===== config.mk =====
export PLATFORM = ihp-sg13g2
export DESIGN_NAME = regfile_wr_arbiter
export DESIGN_NICKNAME = d
export VERILOG_FILES = /design/src/rtl/regfile_wr_arbiter_pkg.sv /design/src/rtl/regfile_wr_arbiter_rr_grant.sv /design/src/rtl/regfile_wr_arbiter.sv
export SDC_FILE = /design/constraint.sdc
export NUM_CORES = 1
export LEC_CHECK = 0
export ABC_AREA = 1
export ABC_CLOCK_PERIOD_IN_PS = 2700
export BUFFER_PORTS_ARGS = -buffer_cell sg13g2_buf_2
export CORE_UTILIZATION = 25
export DETAILED_ROUTE_END_ITERATION = 10
export PLACE_DENSITY = 0.51
export SYNTH_ARGS = -nofsm -noshare
export SYNTH_HDL_FRONTEND = slang
export SYNTH_SLANG_ARGS = --single-unit

===== constraint.sdc =====
create_clock -name clk -period 2.7 [get_ports clk]
set_input_delay 0.135 -clock clk [delete_from_list [all_inputs] [get_ports clk]]
set_output_delay 0.135 -clock clk [all_outputs]
set_load 0.03 [all_outputs]

===== src/rtl/regfile_wr_arbiter_pkg.sv =====
// Shared definitions for the register-file write arbiter.
//   state_e  : controller state encoding (clear sweep, then arbitration)
//   NumRegs  : number of architectural registers cleared by the sweep
//   RegIdxW  : width of a register index
package regfile_wr_arbiter_pkg;

    localparam int unsigned NumRegs = 32;
    localparam int unsigned RegIdxW = 5;

    typedef enum logic {
        StInit = 1'b0,
        StArb  = 1'b1
    } state_e;

endpackage


===== src/rtl/regfile_wr_arbiter_rr_grant.sv =====
// Combinational round-robin grant: picks the first valid requester at or
// after ptr, scanning upward and wrapping at NREQ.
//   valid : per-requester request vector
//   ptr   : highest-priority requester index for this cycle
//   grant : one-hot grant, all zeros when nothing is valid
module rr_grant #(
    parameter int unsigned NREQ = 3,
    localparam int unsigned PtrW = (NREQ > 1) ? $clog2(NREQ) : 1
) (
    input  logic [NREQ-1:0] valid,
    input  logic [PtrW-1:0] ptr,
    output logic [NREQ-1:0] grant
);

    always_comb begin
        int unsigned idx;
        logic [NREQ-1:0] rot;
        grant = '0;
        idx   = 0;
        rot   = '0;
        // Scan from the farthest offset down so the nearest valid one wins.
        for (int off = NREQ - 1; off >= 0; off--) begin
            idx = (int'(ptr) + off) % NREQ;
            rot = valid >> idx;
            if (rot[0]) begin
                grant = NREQ'(1) << idx;
            end
        end
    end

endmodule


===== src/rtl/regfile_wr_arbiter.sv =====
// Register-file write arbiter. After reset it clears x0..x31 with one write
// per cycle, then arbitrates NREQ write requesters round-robin, issuing the
// winner's write one cycle after its handshake. Writes to x0 are dropped.
//   clk, reset_n  : clock, asynchronous active-low reset
//   req_valid_pi  : per-requester write request
//   req_ready_po  : per-requester grant (combinational, at most one hot)
//   req_dest_pi   : per-requester destination index, 5-bit slices
//   req_data_pi   : per-requester write data, DW-bit slices
//   we_po         : register-file write enable
//   destReg_po    : register-file write index
//   writeData_po  : register-file write data
//   init_done_po  : high once the clear sweep has finished
module regfile_wr_arbiter
    import regfile_wr_arbiter_pkg::*;
#(
    parameter int unsigned NREQ = 3,
    parameter int unsigned DW   = 32
) (
    input  logic                    clk,
    input  logic                    reset_n,
    input  logic [NREQ-1:0]         req_valid_pi,
    output logic [NREQ-1:0]         req_ready_po,
    input  logic [NREQ*RegIdxW-1:0] req_dest_pi,
    input  logic [NREQ*DW-1:0]      req_data_pi,
    output logic                    we_po,
    output logic [RegIdxW-1:0]      destReg_po,
    output logic [DW-1:0]           writeData_po,
    output logic                    init_done_po
);

    localparam int unsigned PtrW   = (NREQ > 1) ? $clog2(NREQ) : 1;
    // One extra bit so the counter can sit at NumRegs for the hand-over cycle.
    localparam int unsigned SweepW = RegIdxW + 1;

    state_e              state_q, state_d;
    logic [SweepW-1:0]   sweep_q, sweep_d;
    logic [PtrW-1:0]     ptr_q, ptr_d;
    logic                we_q, we_d;
    logic [RegIdxW-1:0]  dest_q, dest_d;
    logic [DW-1:0]       data_q, data_d;

    logic [NREQ-1:0]     grant_raw;
    logic [NREQ-1:0]     grant;
    logic                hs;
    logic [PtrW-1:0]     gidx;
    logic [RegIdxW-1:0]  sel_dest;
    logic [DW-1:0]       sel_data;

    rr_grant #(
        .NREQ (NREQ)
    ) u_rr_grant (
        .valid (req_valid_pi),
        .ptr   (ptr_q),
        .grant (grant_raw)
    );

    assign grant        = (state_q == StArb) ? grant_raw : '0;
    assign hs           = |grant;
    assign req_ready_po = grant;

    // Mux the granted requester's payload and index.
    always_comb begin
        gidx     = '0;
        sel_dest = '0;
        sel_data = '0;
        for (int i = 0; i < NREQ; i++) begin
            if (grant[i]) begin
                gidx     = PtrW'(i);
                sel_dest = req_dest_pi[i*RegIdxW +: RegIdxW];
                sel_data = req_data_pi[i*DW +: DW];
            end
        end
    end

    always_comb begin
        state_d = state_q;
        sweep_d = sweep_q;
        ptr_d   = ptr_q;
        we_d    = 1'b0;
        dest_d  = dest_q;
        data_d  = data_q;
        case (state_q)
            StInit: begin
                if (sweep_q == SweepW'(NumRegs)) begin
                    state_d = StArb;
                end else begin
                    we_d    = 1'b1;
                    dest_d  = sweep_q[RegIdxW-1:0];
                    data_d  = '0;
                    sweep_d = sweep_q + SweepW'(1);
                end
            end
            StArb: begin
                if (hs) begin
                    we_d   = (sel_dest != '0);
                    dest_d = sel_dest;
                    data_d = sel_data;
                    ptr_d  = (gidx == PtrW'(NREQ - 1)) ? '0 : gidx + PtrW'(1);
                end
            end
            default: state_d = StInit;
        endcase
    end

    always_ff @(posedge clk or negedge reset_n) begin
        if (!reset_n) begin
            state_q <= StInit;
            sweep_q <= '0;
            ptr_q   <= '0;
            we_q    <= 1'b0;
            dest_q  <= '0;
            data_q  <= '0;
        end else begin
            state_q <= state_d;
            sweep_q <= sweep_d;
            ptr_q   <= ptr_d;
            we_q    <= we_d;
            dest_q  <= dest_d;
            data_q  <= data_d;
        end
    end

    assign we_po        = we_q;
    assign destReg_po   = dest_q;
    assign writeData_po = data_q;
    assign init_done_po = (state_q == StArb);

endmodule


==> summary.md, run 1 <==
| Metric | Value |
|---|---|
| Status | complete, no violations |
| Core area | 19,100 um2 |
| Via Count | 2,615 |
| Crit path DAT | 1.88 ns |
| Final hold vios | 0 |
| P_leak | 0.812 uW |
| Antenna Nets Post-Route | 0 |
| Total negative slack | 0 ns |
| Routed len/inst | 27.4 um |
| Final nets | 619 |
| Worst-path cell chain | inv_2, nand2_2, nand3_1, nand3_1, nand2_1, nand2_2, inv_1, buf_2, buf_1, buf_1, a22oi_1, and2_1, nand2_2 |
| Leading area contributor after synthesis | dfrbpq_1 |
| Non-filler cells, final | 502 |
| Antenna violations before repair | 0 |
| Syn avg cell area | 15.5 um2 |
| Port Buffers | 157 |
| Post-DP HPWL | 11.8 mm |
| Slowest CP cell | buf_1 |
| # IOs | 158 |
| Final min period | 1.82 ns |
| CP Depth | 13 |
| Die H | 176 um |
| Top cell type's share of synthesized area | 0.465 |
| Crit path largest cell delay | 0.20 ns |
| Rel. slew slack | 0.901 |
| CTS Buf Count | 9 |
| Slew Limit Fails | 0 |
| Synth warnings | 1 |
| Synth Flop Type | dfrbpq_1 |
| RR Endpoint | writeData_po[26] |
| Unrepaired setup endpoints after global routing | false |
| Register bit count reported by yosys | 47 |
| Clock Latency Late Sink | 0.17 ns |
| Via density | 5.21 |
| Rows | 36 |
| HP Class | in -> reg |
| Post-layout util | 0.344 |
| Placed cell count | 492 |
| Initial DRC Count | 82 |
| DRC | 0 |
| CTS tree | done |
| Tot GR Track Use | 0.0603 |
| # Post-CTS Setup Buffers | 0 |
| Worst reg-to-reg path cell count | 13 |
| Crit path kind | reg -> reg |
| Root buffer cell | buf_8 |
| Initial Utilization | 0.259 |
| Worst setup endpoint | writeData_po[26] |
| Max Freq | 549 MHz |
| TAP cells | 0 |
| Most common cell in the netlist | nand2_2 |
| Vias in the first global route | 2,961 |
| Metal3 WL post-DR | 5.97 mm |
| Total Routed Length | 13.7 mm |
| Max-fanout violation count | 0 |
| Layout area overhead | 32.6% |
| Clk buf depth | 2 |
| Syn Nets | 436 |
| Origin of the worst setup path | ptr_q[0] |
| Register-to-Register Setup Slack | 0.88 ns |
| First-pass GRT wire length | 20.7 mm |
| Drt pass-1 iters | 4 |
| Die width | 176 um |
| Cells after synthesis | 320 |
| Most frequent CP cell | nand2_2 |
| Gpl congestion | 0.587 |
| Final Hold Slack | 0.206 ns |
| Crit-path max FO | 8 |
| Worst vdd ir | 0.00897 V |
| Worst Slack Setup Final | 0.879 ns |
| Share of cells above drive strength 1 | 0.482 |
| Fill count | 1,312 |
| Crit start category | flop |
| Critical R2R Launch | ptr_q[0] |
| Diodes inserted | 0 |
| Cts hold-fix bufs | 0 |
| Cell Area, Synth | 4950 um2 |
| Tcrit/Tclk final | 0.675 |
| Worst Path Buf+Inv | 5 |
| Delay-heaviest family, CP | buffers and inverters |
| Worst Max-Slew Pin Slew | 0.249 ns |
| Required time of the critical path | 2.76 ns |
| Total grt overflow | 0 |
| Number of max-cap violations | 0 |
| Post-synth top cells | nand2_2 (67), nand2_1 (54), dfrbpq_1 (47) |
| DP Worst Slack | 0.869 ns |
| Clock Sinks | 47 |
| Multi-input gate area | 2310 um2 |
| Power Density | 528 nW/um2 |
| Clock transition at path regs | 0.03 ns |
| WL Metal4 | 115 um |
| Largest net degree at the start of global routing | 9 |
| Finish-stage setup viols | 0 |
| Full die area | 30,900 um2 |
| H-tree depth | 3 |
| CP Capture Type | flop |
| Yosys cell types | 23 |
| Post-CTS resize count | 0 |
| WL Metal2 | 7.65 mm |
| Sequential area share after synthesis | 0.465 |
| Final setup skew | 0.00275 ns |
| Dominant cells by area after synthesis | dfrbpq_1 (47%), nand2_2 (15%), nand2_1 (7.9%) |
| FF/Latch Area | 2300 um2 |
==> power breakdown <==
part / internal (uW) / switching [uW]
registers: 1370 / 121
clock network: 246 / 178
logic: 578 / 972
total: 2190 / 1270
==> cells in the final DEF, fill, tap and decap left out, drive strengths merged <==
| master | n |
|---|---|
| dfrbpq | 47 |
| nor2 | 11 |
| nor4 | 1 |
| and3 | 2 |
| and2 | 28 |
| inv | 16 |
| xnor2 | 3 |
| nand3 | 11 |
| nor2b | 21 |
| a21oi | 9 |
| nor3 | 5 |
| nand2 | 121 |
| buf | 195 |
| a22oi | 28 |
| o21ai | 2 |
| xor2 | 2 |
==> sequential cells by signal, indices dropped and copies added (netlist names) <==
| signal | count |
|---|---|
| we_po | 1 |
| init_done_po | 1 |
| sweep_q | 6 |
| writeData_po | 32 |
| destReg_po | 5 |
| ptr_q | 2 |
==> cells by family (layout without fill, tap and decap cells) <==
family	Yosys count	after routing	synth area share
and+or+nand+nor	200	200	0.371
DFF	47	47	0.465
AOI/OAI and AO/OA	39	39	0.0816
buffers and inverters	29	211	0.0675
xor gates and xnor gates	5	5	0.0147
==> tightest hold or removal path: stages <==
cell	delay (ns)
buf_2	0.06
nand2_1	0.03
and2_1	0.08
nand2_1	0.04
==> stage by stage <==
step	power, uW	area (um2)
after global placement	3070	6340
after CTS	3520	6560
after detailed placement	3080	6340
after global routing	3710	6560
final	3470	6560
after floorplan	2650	4950
==> layer usage <==
| layer | vias to the layer above | share of wire | GRT usage |
|---|---|---|---|
| Metal2 | 1143 | 0.56 | 0.153 |
| Metal5 | - | 0 | 0 |
| Metal4 | 0 | 0.0084 | 0 |
| Metal3 | 24 | 0.43 | 0.0950 |
| Metal1 | 1448 | - | - |
==> final cells by class <==
cell class | instances | share of cell area
inverter | 15 | 0.0136
timing repair buffer | 186 | 0.250
clock inverter | 1 | 0.000830
multi-input combinational | 244 | 0.352
sequential | 47 | 0.351
clock buffer | 9 | 0.0324
==> worst min path at each step <==
stage                     startpoint               end  slack, ns  cells past startpoint
finish               req_data_pi[19]  writeData_po[19]       0.21                      4
global route         req_data_pi[14]  writeData_po[14]       0.20                      4
CTS                  req_data_pi[19]  writeData_po[19]       0.20                      4
detailed placement  writeData_po[22]  writeData_po[22]       0.28                      2
global placement          sweep_q[5]        sweep_q[5]       0.27                      1
floorplan                    reset_n     destReg_po[0]       0.23                      0
No activity file was read; power rests on OpenSTA's default activity.
==> run 2: changes to the inputs <==
ABC_AREA = 0   (was 1)
ABC_CLOCK_PERIOD_IN_PS = 1550   (was 2700)
PLACE_DENSITY = 0.53   (was 0.51)
clock period = 1.55 ns   (was 2.7 ns; I/O delays follow)
==> summary.md, run 2 <==
| Metric | Value |
|---|---|
| Placed cell count | 477 |
| Syn avg cell area | 16.4 um2 |
| Clock Latency Late Sink | 0.17 ns |
| Antenna Nets Post-Route | 0 |
| Post-layout util | 0.353 |
| HP Class | in -> async |
| Commonest non-fill, non-tap cell in the layout | buf_2 |
| Crit path largest cell delay | 0.31 ns |
| Slew Limit Fails | 0 |
| Die width | 175 um |
| Final hold vios | 0 |
| Post-synth top cells | nand2_1 (77), nand3_1 (74), dfrbpq_1 (47) |
| Total Routed Length | 14.6 mm |
| Initial Utilization | 0.259 |
| Cells after synthesis | 300 |
| Register bit count reported by yosys | 47 |
| Initial DRC Count | 147 |
| Final min period | 1.47 ns |
| Rows | 36 |
| CP Capture Type | flop |
| Dominant cells by area after synthesis | dfrbpq_1 (47%), mux2_1 (14%), nand3_1 (14%) |
| DRC | 0 |
| Number of max-cap violations | 0 |
| TAP cells | 0 |
| Via Count | 2,695 |
| Routed len/inst | 29.9 um |
| Top cell type's share of synthesized area | 0.468 |
| Total grt overflow | 0 |
| Share of cells above drive strength 1 | 0.375 |
| DP Worst Slack | 0.0667 ns |
| Worst Slack Setup Final | 0.0791 ns |
| Core area | 19,000 um2 |
| First-pass GRT wire length | 21.4 mm |
| Number of flip-flops under the largest register name | 32 |
| Final setup skew | 0.00296 ns |
| Worst setup endpoint | writeData_po[9] |
| Non-filler cells, final | 488 |
| RR Endpoint | writeData_po[9] |
| Clock Sinks | 47 |
| CTS tree | done |
| Power Density | 824 nW/um2 |
| Most frequent cells in the layout | buf_2 (166), nand2_1 (77), nand3_1 (74) |
| Worst vdd ir | 0.0124 V |
| Via density | 5.52 |
| Most common cell in the netlist | nand2_1 |
| Tot GR Track Use | 0.0631 |
| Clock transition at path regs | 0.03 ns |
| Worst Max-Slew Pin Slew | 0.340 ns |
| Metal3 WL post-DR | 7.28 mm |
| Slowest CP cell | a221oi_1 |
| Antenna violations before repair | 0 |
| WL Metal2 | 7.22 mm |
| Max Freq | 680 MHz |
| Cell Area, Synth | 4920 um2 |
| Status | complete, no violations |
| Diodes inserted | 0 |
| Synth Flop Type | dfrbpq_1 |
| Worst reg-to-reg path cell count | 7 |
| Vias in the first global route | 3,049 |
| H-tree depth | 3 |
| Max-fanout violation count | 0 |
| Synth warnings | 1 |
| Crit-path max FO | 8 |
| Origin of the worst setup path | ptr_q[1] |
| Final nets | 605 |
| Fill count | 1,279 |
| Yosys cell types | 27 |
| P_leak | 0.801 uW |
| Pwr Total | 5530 uW |
| Rel. slew slack | 0.864 |
| Port Buffers | 157 |
| Drt pass-1 iters | 4 |
| Root buffer cell | buf_8 |
| Total negative slack | 0 ns |
| Post-DP HPWL | 12.4 mm |
| Die H | 175 um |
| Register-to-Register Setup Slack | 0.08 ns |
| Tcrit/Tclk final | 0.949 |
| CTS Buf Count | 9 |
| Sequential area share after synthesis | 0.468 |
| WL Metal4 | 88 um |
| Full die area | 30,700 um2 |
| Largest net degree at the start of global routing | 9 |
| Worst-path cell chain | xnor2_1, a221oi_1, nor2_1, nand3b_1, buf_2, buf_4, mux2_1 |
| Leading area contributor after synthesis | dfrbpq_1 |
| Finish-stage setup viols | 0 |
| Layout area overhead | 36.6% |
| Syn Nets | 416 |
| Crit path kind | reg -> reg |
| Required time of the critical path | 1.60 ns |
| Critical R2R Launch | ptr_q[1] |
| Crit path DAT | 1.52 ns |
| # IOs | 158 |
| Crit start category | flop |
| Clk buf depth | 2 |
| Gpl congestion | 0.586 |
[run 2: kinds of logic (layout without fill, tap and decap cells)]
group,after synthesis,after routing,share of synthesized area
flops,47,47,0.468
compound gates,11,11,0.0269
simple gates,172,172,0.292
mux,38,38,0.140
buf+inv,25,213,0.0517
xor+xnor,7,7,0.0207
[run 2: where the power goes]
part           total (uW)  switching [uW]  internal (uW)
clock network         737             307            429
registers            2490             173           2310
logic                2310            1250           1060
total                5530            1730           3800
[run 2: critical path, delay by kind of cell, from the launching register on]
kind,cells,cell delay [ns]
and+or+nand+nor,2,0.22
AOI/OAI and AO/OA,1,0.31
buffers and inverters,2,0.27
muxes,1,0.17
xor gates and xnor gates,1,0.12
DFF,1,0.25
[run 2: how the worst min path moves through the flow]
stage | startpoint | endpoint | cells past startpoint
after floorplan | reset_n | destReg_po[0] | 0
after global placement | sweep_q[5] | sweep_q[5] | 1
after detailed placement | sweep_q[5] | sweep_q[5] | 1
after CTS | reset_n | writeData_po[28] | 1
after global routing | reset_n | writeData_po[25] | 1
final | reset_n | writeData_po[28] | 1
[run 2: per-stage QoR]
stage	hold WS, ns	cell area (um2)
after floorplan	0.175	4920
after global routing	0.123	6720
after detailed placement	0.273	6470
final	0.134	6720
after global placement	0.270	6470
after CTS	0.129	6690
[run 2: what timing repair did]
| action | in CTS | in global routing |
|---|---|---|
| hold buffers | 0 | 0 |
| setup buffers | 0 | 1 |
| endpoints found under the setup margin | 0 | 27 |
| resized for setup | 0 | 6 |
[run 2: layout make-up]
class                           instances  area, um2  area share
Sequential cell                        47       2300       0.343
Clock inverter                          1       5.44    0.000810
Multi-Input combinational cell        228       2360       0.351
Timing Repair Buffer                  199       1810       0.270
Clock buffer                            9        212      0.0316
Inverter                                4       21.8     0.00324
[run 2: per-layer routing]
| layer | track usage | vias to the layer above | part of all wire |
|---|---|---|---|
| Metal4 | 0 | 0 | 0.0060 |
| Metal1 | - | 1461 | - |
| Metal3 | 0.113 | 21 | 0.50 |
| Metal5 | 0 | - | 0 |
| Metal2 | 0.142 | 1213 | 0.49 |
==> run 3: changes to the inputs <==
CORE_MARGIN = 20   (was not set)
GPL_ROUTABILITY_DRIVEN = 0   (was not set)
==> summary.md, run 3 (synthesized netlist as in run 2, its figures left out) <==
| Metric | Value |
|---|---|
| Clock Sinks | 47 |
| Crit path kind | reg -> reg |
| Worst-path cell chain | nand2b_1, a221oi_1, nor2_1, nand3b_1, buf_2, buf_2, mux2_1 |
| Antenna Nets Post-Route | 0 |
| Most frequent cells in the layout | buf_2 (166), nand2_1 (77), nand3_1 (74) |
| Most frequent CP cell | buf_2 |
| DP Worst Slack | 0.0252 ns |
| Crit start category | flop |
| Crit path DAT | 1.44 ns |
| Rel. slew slack | 0.901 |
| Via density | 5.56 |
| Drt pass-1 iters | 4 |
| WL Metal4 | 160 um |
| Post-DP HPWL | 12.0 mm |
| Total grt overflow | 0 |
| Clk buf depth | 2 |
| Initial DRC Count | 88 |
| H-tree depth | 3 |
| Worst Max-Slew Pin Slew | 0.248 ns |
| Metal3 WL post-DR | 6.97 mm |
| Full die area | 32,500 um2 |
| HP Class | in -> async |
| Crit path largest cell delay | 0.24 ns |
| Slowest CP cell | dfrbpq_1 |
| CTS tree | done |
| Status | complete, no violations |
| Root buffer cell | buf_8 |
| # IOs | 158 |
| Crit-path max FO | 8 |
| TAP cells | 0 |
| P_leak | 0.809 uW |
| Max-fanout violation count | 0 |
| Vias in the first global route | 3,071 |
| Final nets | 606 |
| Via Count | 2,719 |
| Worst Slack Setup Final | 0.159 ns |
| Final setup skew | 0.00290 ns |
| Rows | 36 |
| Core area | 19,000 um2 |
| Slew Limit Fails | 0 |
| Layout area overhead | 35.8% |
| Final min period | 1.39 ns |
| Antenna violations before repair | 0 |
| Clock transition at path regs | 0.03 ns |
| Cts hold-fix bufs | 0 |
| Finish-stage setup viols | 0 |
| Die H | 180 um |
| Share of cells above drive strength 1 | 0.366 |
| Total negative slack | 0 ns |
| Diodes inserted | 0 |
| WL Metal2 | 7.13 mm |
| Unrepaired setup endpoints after global routing | false |
| Total Routed Length | 14.3 mm |
| Worst vdd ir | 0.00679 V |
| Max Freq | 719 MHz |
| Initial Utilization | 0.259 |
| Final hold vios | 0 |
| Tcrit/Tclk final | 0.898 |
| Required time of the critical path | 1.60 ns |
| Tot GR Track Use | 0.0590 |
| CTS Buf Count | 9 |
| Final Hold Slack | 0.172 ns |
| CP Capture Type | flop |
| DRC | 0 |
| Commonest non-fill, non-tap cell in the layout | buf_2 |
| Clock Latency Late Sink | 0.17 ns |
| Routed len/inst | 29.2 um |
| Port Buffers | 157 |
| Power Density | 822 nW/um2 |
| First-pass GRT wire length | 21.5 mm |
| Number of flip-flops under the largest register name | 32 |
| Die width | 180 um |
| Pwr Total | 5490 uW |
| Largest net degree at the start of global routing | 9 |
| Number of max-cap violations | 0 |
[run 3: metal layers]
metal | GRT usage | vias to the layer above | part of all wire
Metal5 | 0 | - | 0
Metal4 | 0.000960 | 0 | 0.011
Metal3 | 0.105 | 39 | 0.49
Metal2 | 0.133 | 1223 | 0.50
Metal1 | - | 1457 | -
[run 3: worst paths after layout]
check,start,to,slack (ns),cells past startpoint
min reg2reg,sweep_q[5],sweep_q[5],0.28,1
min in group clk,req_data_pi[22],writeData_po[22],0.18,4
min,reset_n,writeData_po[18],0.17,1
max in group asynchronous,reset_n,ptr_q[1],1.06,2
max,ptr_q[0],writeData_po[5],0.16,7
max reg2reg,ptr_q[0],writeData_po[5],0.16,7
[run 3: report_power, final]
part	switching, uW	internal, uW
registers	171	2310
clock network	305	429
logic	1250	1020
[run 3: final cells by class]
cell class	instances	area, um2
clock buffer	9	212
fill	1246	12300
inverter	4	21.8
timing repair buffer	200	1770
multi-input combinational	228	2360
sequential	47	2300
clock inverter	1	5.44
[run 3: worst max-delay path: cells and delay by family, from the launching register on]
kind / cells / cell delay [ns]
buffers and inverters: 2 / 0.32
DFF: 1 / 0.24
muxes: 1 / 0.19
AOI/OAI and AO/OA: 1 / 0.23
and+or+nand+nor: 3 / 0.29
[run 3: what timing repair did]
action	CTS	global route
setup buffers	0	2
resized for setup	0	3
setup endpoints to repair	0	16
[run 3: through the flow]
stage                     std cells  utilization  cell area [um2]
after global placement          477        0.339             6440
after detailed placement        477        0.339             6440
after floorplan                 300            -             4920
after global routing            489        0.351             6680
after CTS                       487        0.350             6660
final                           489        0.351             6680
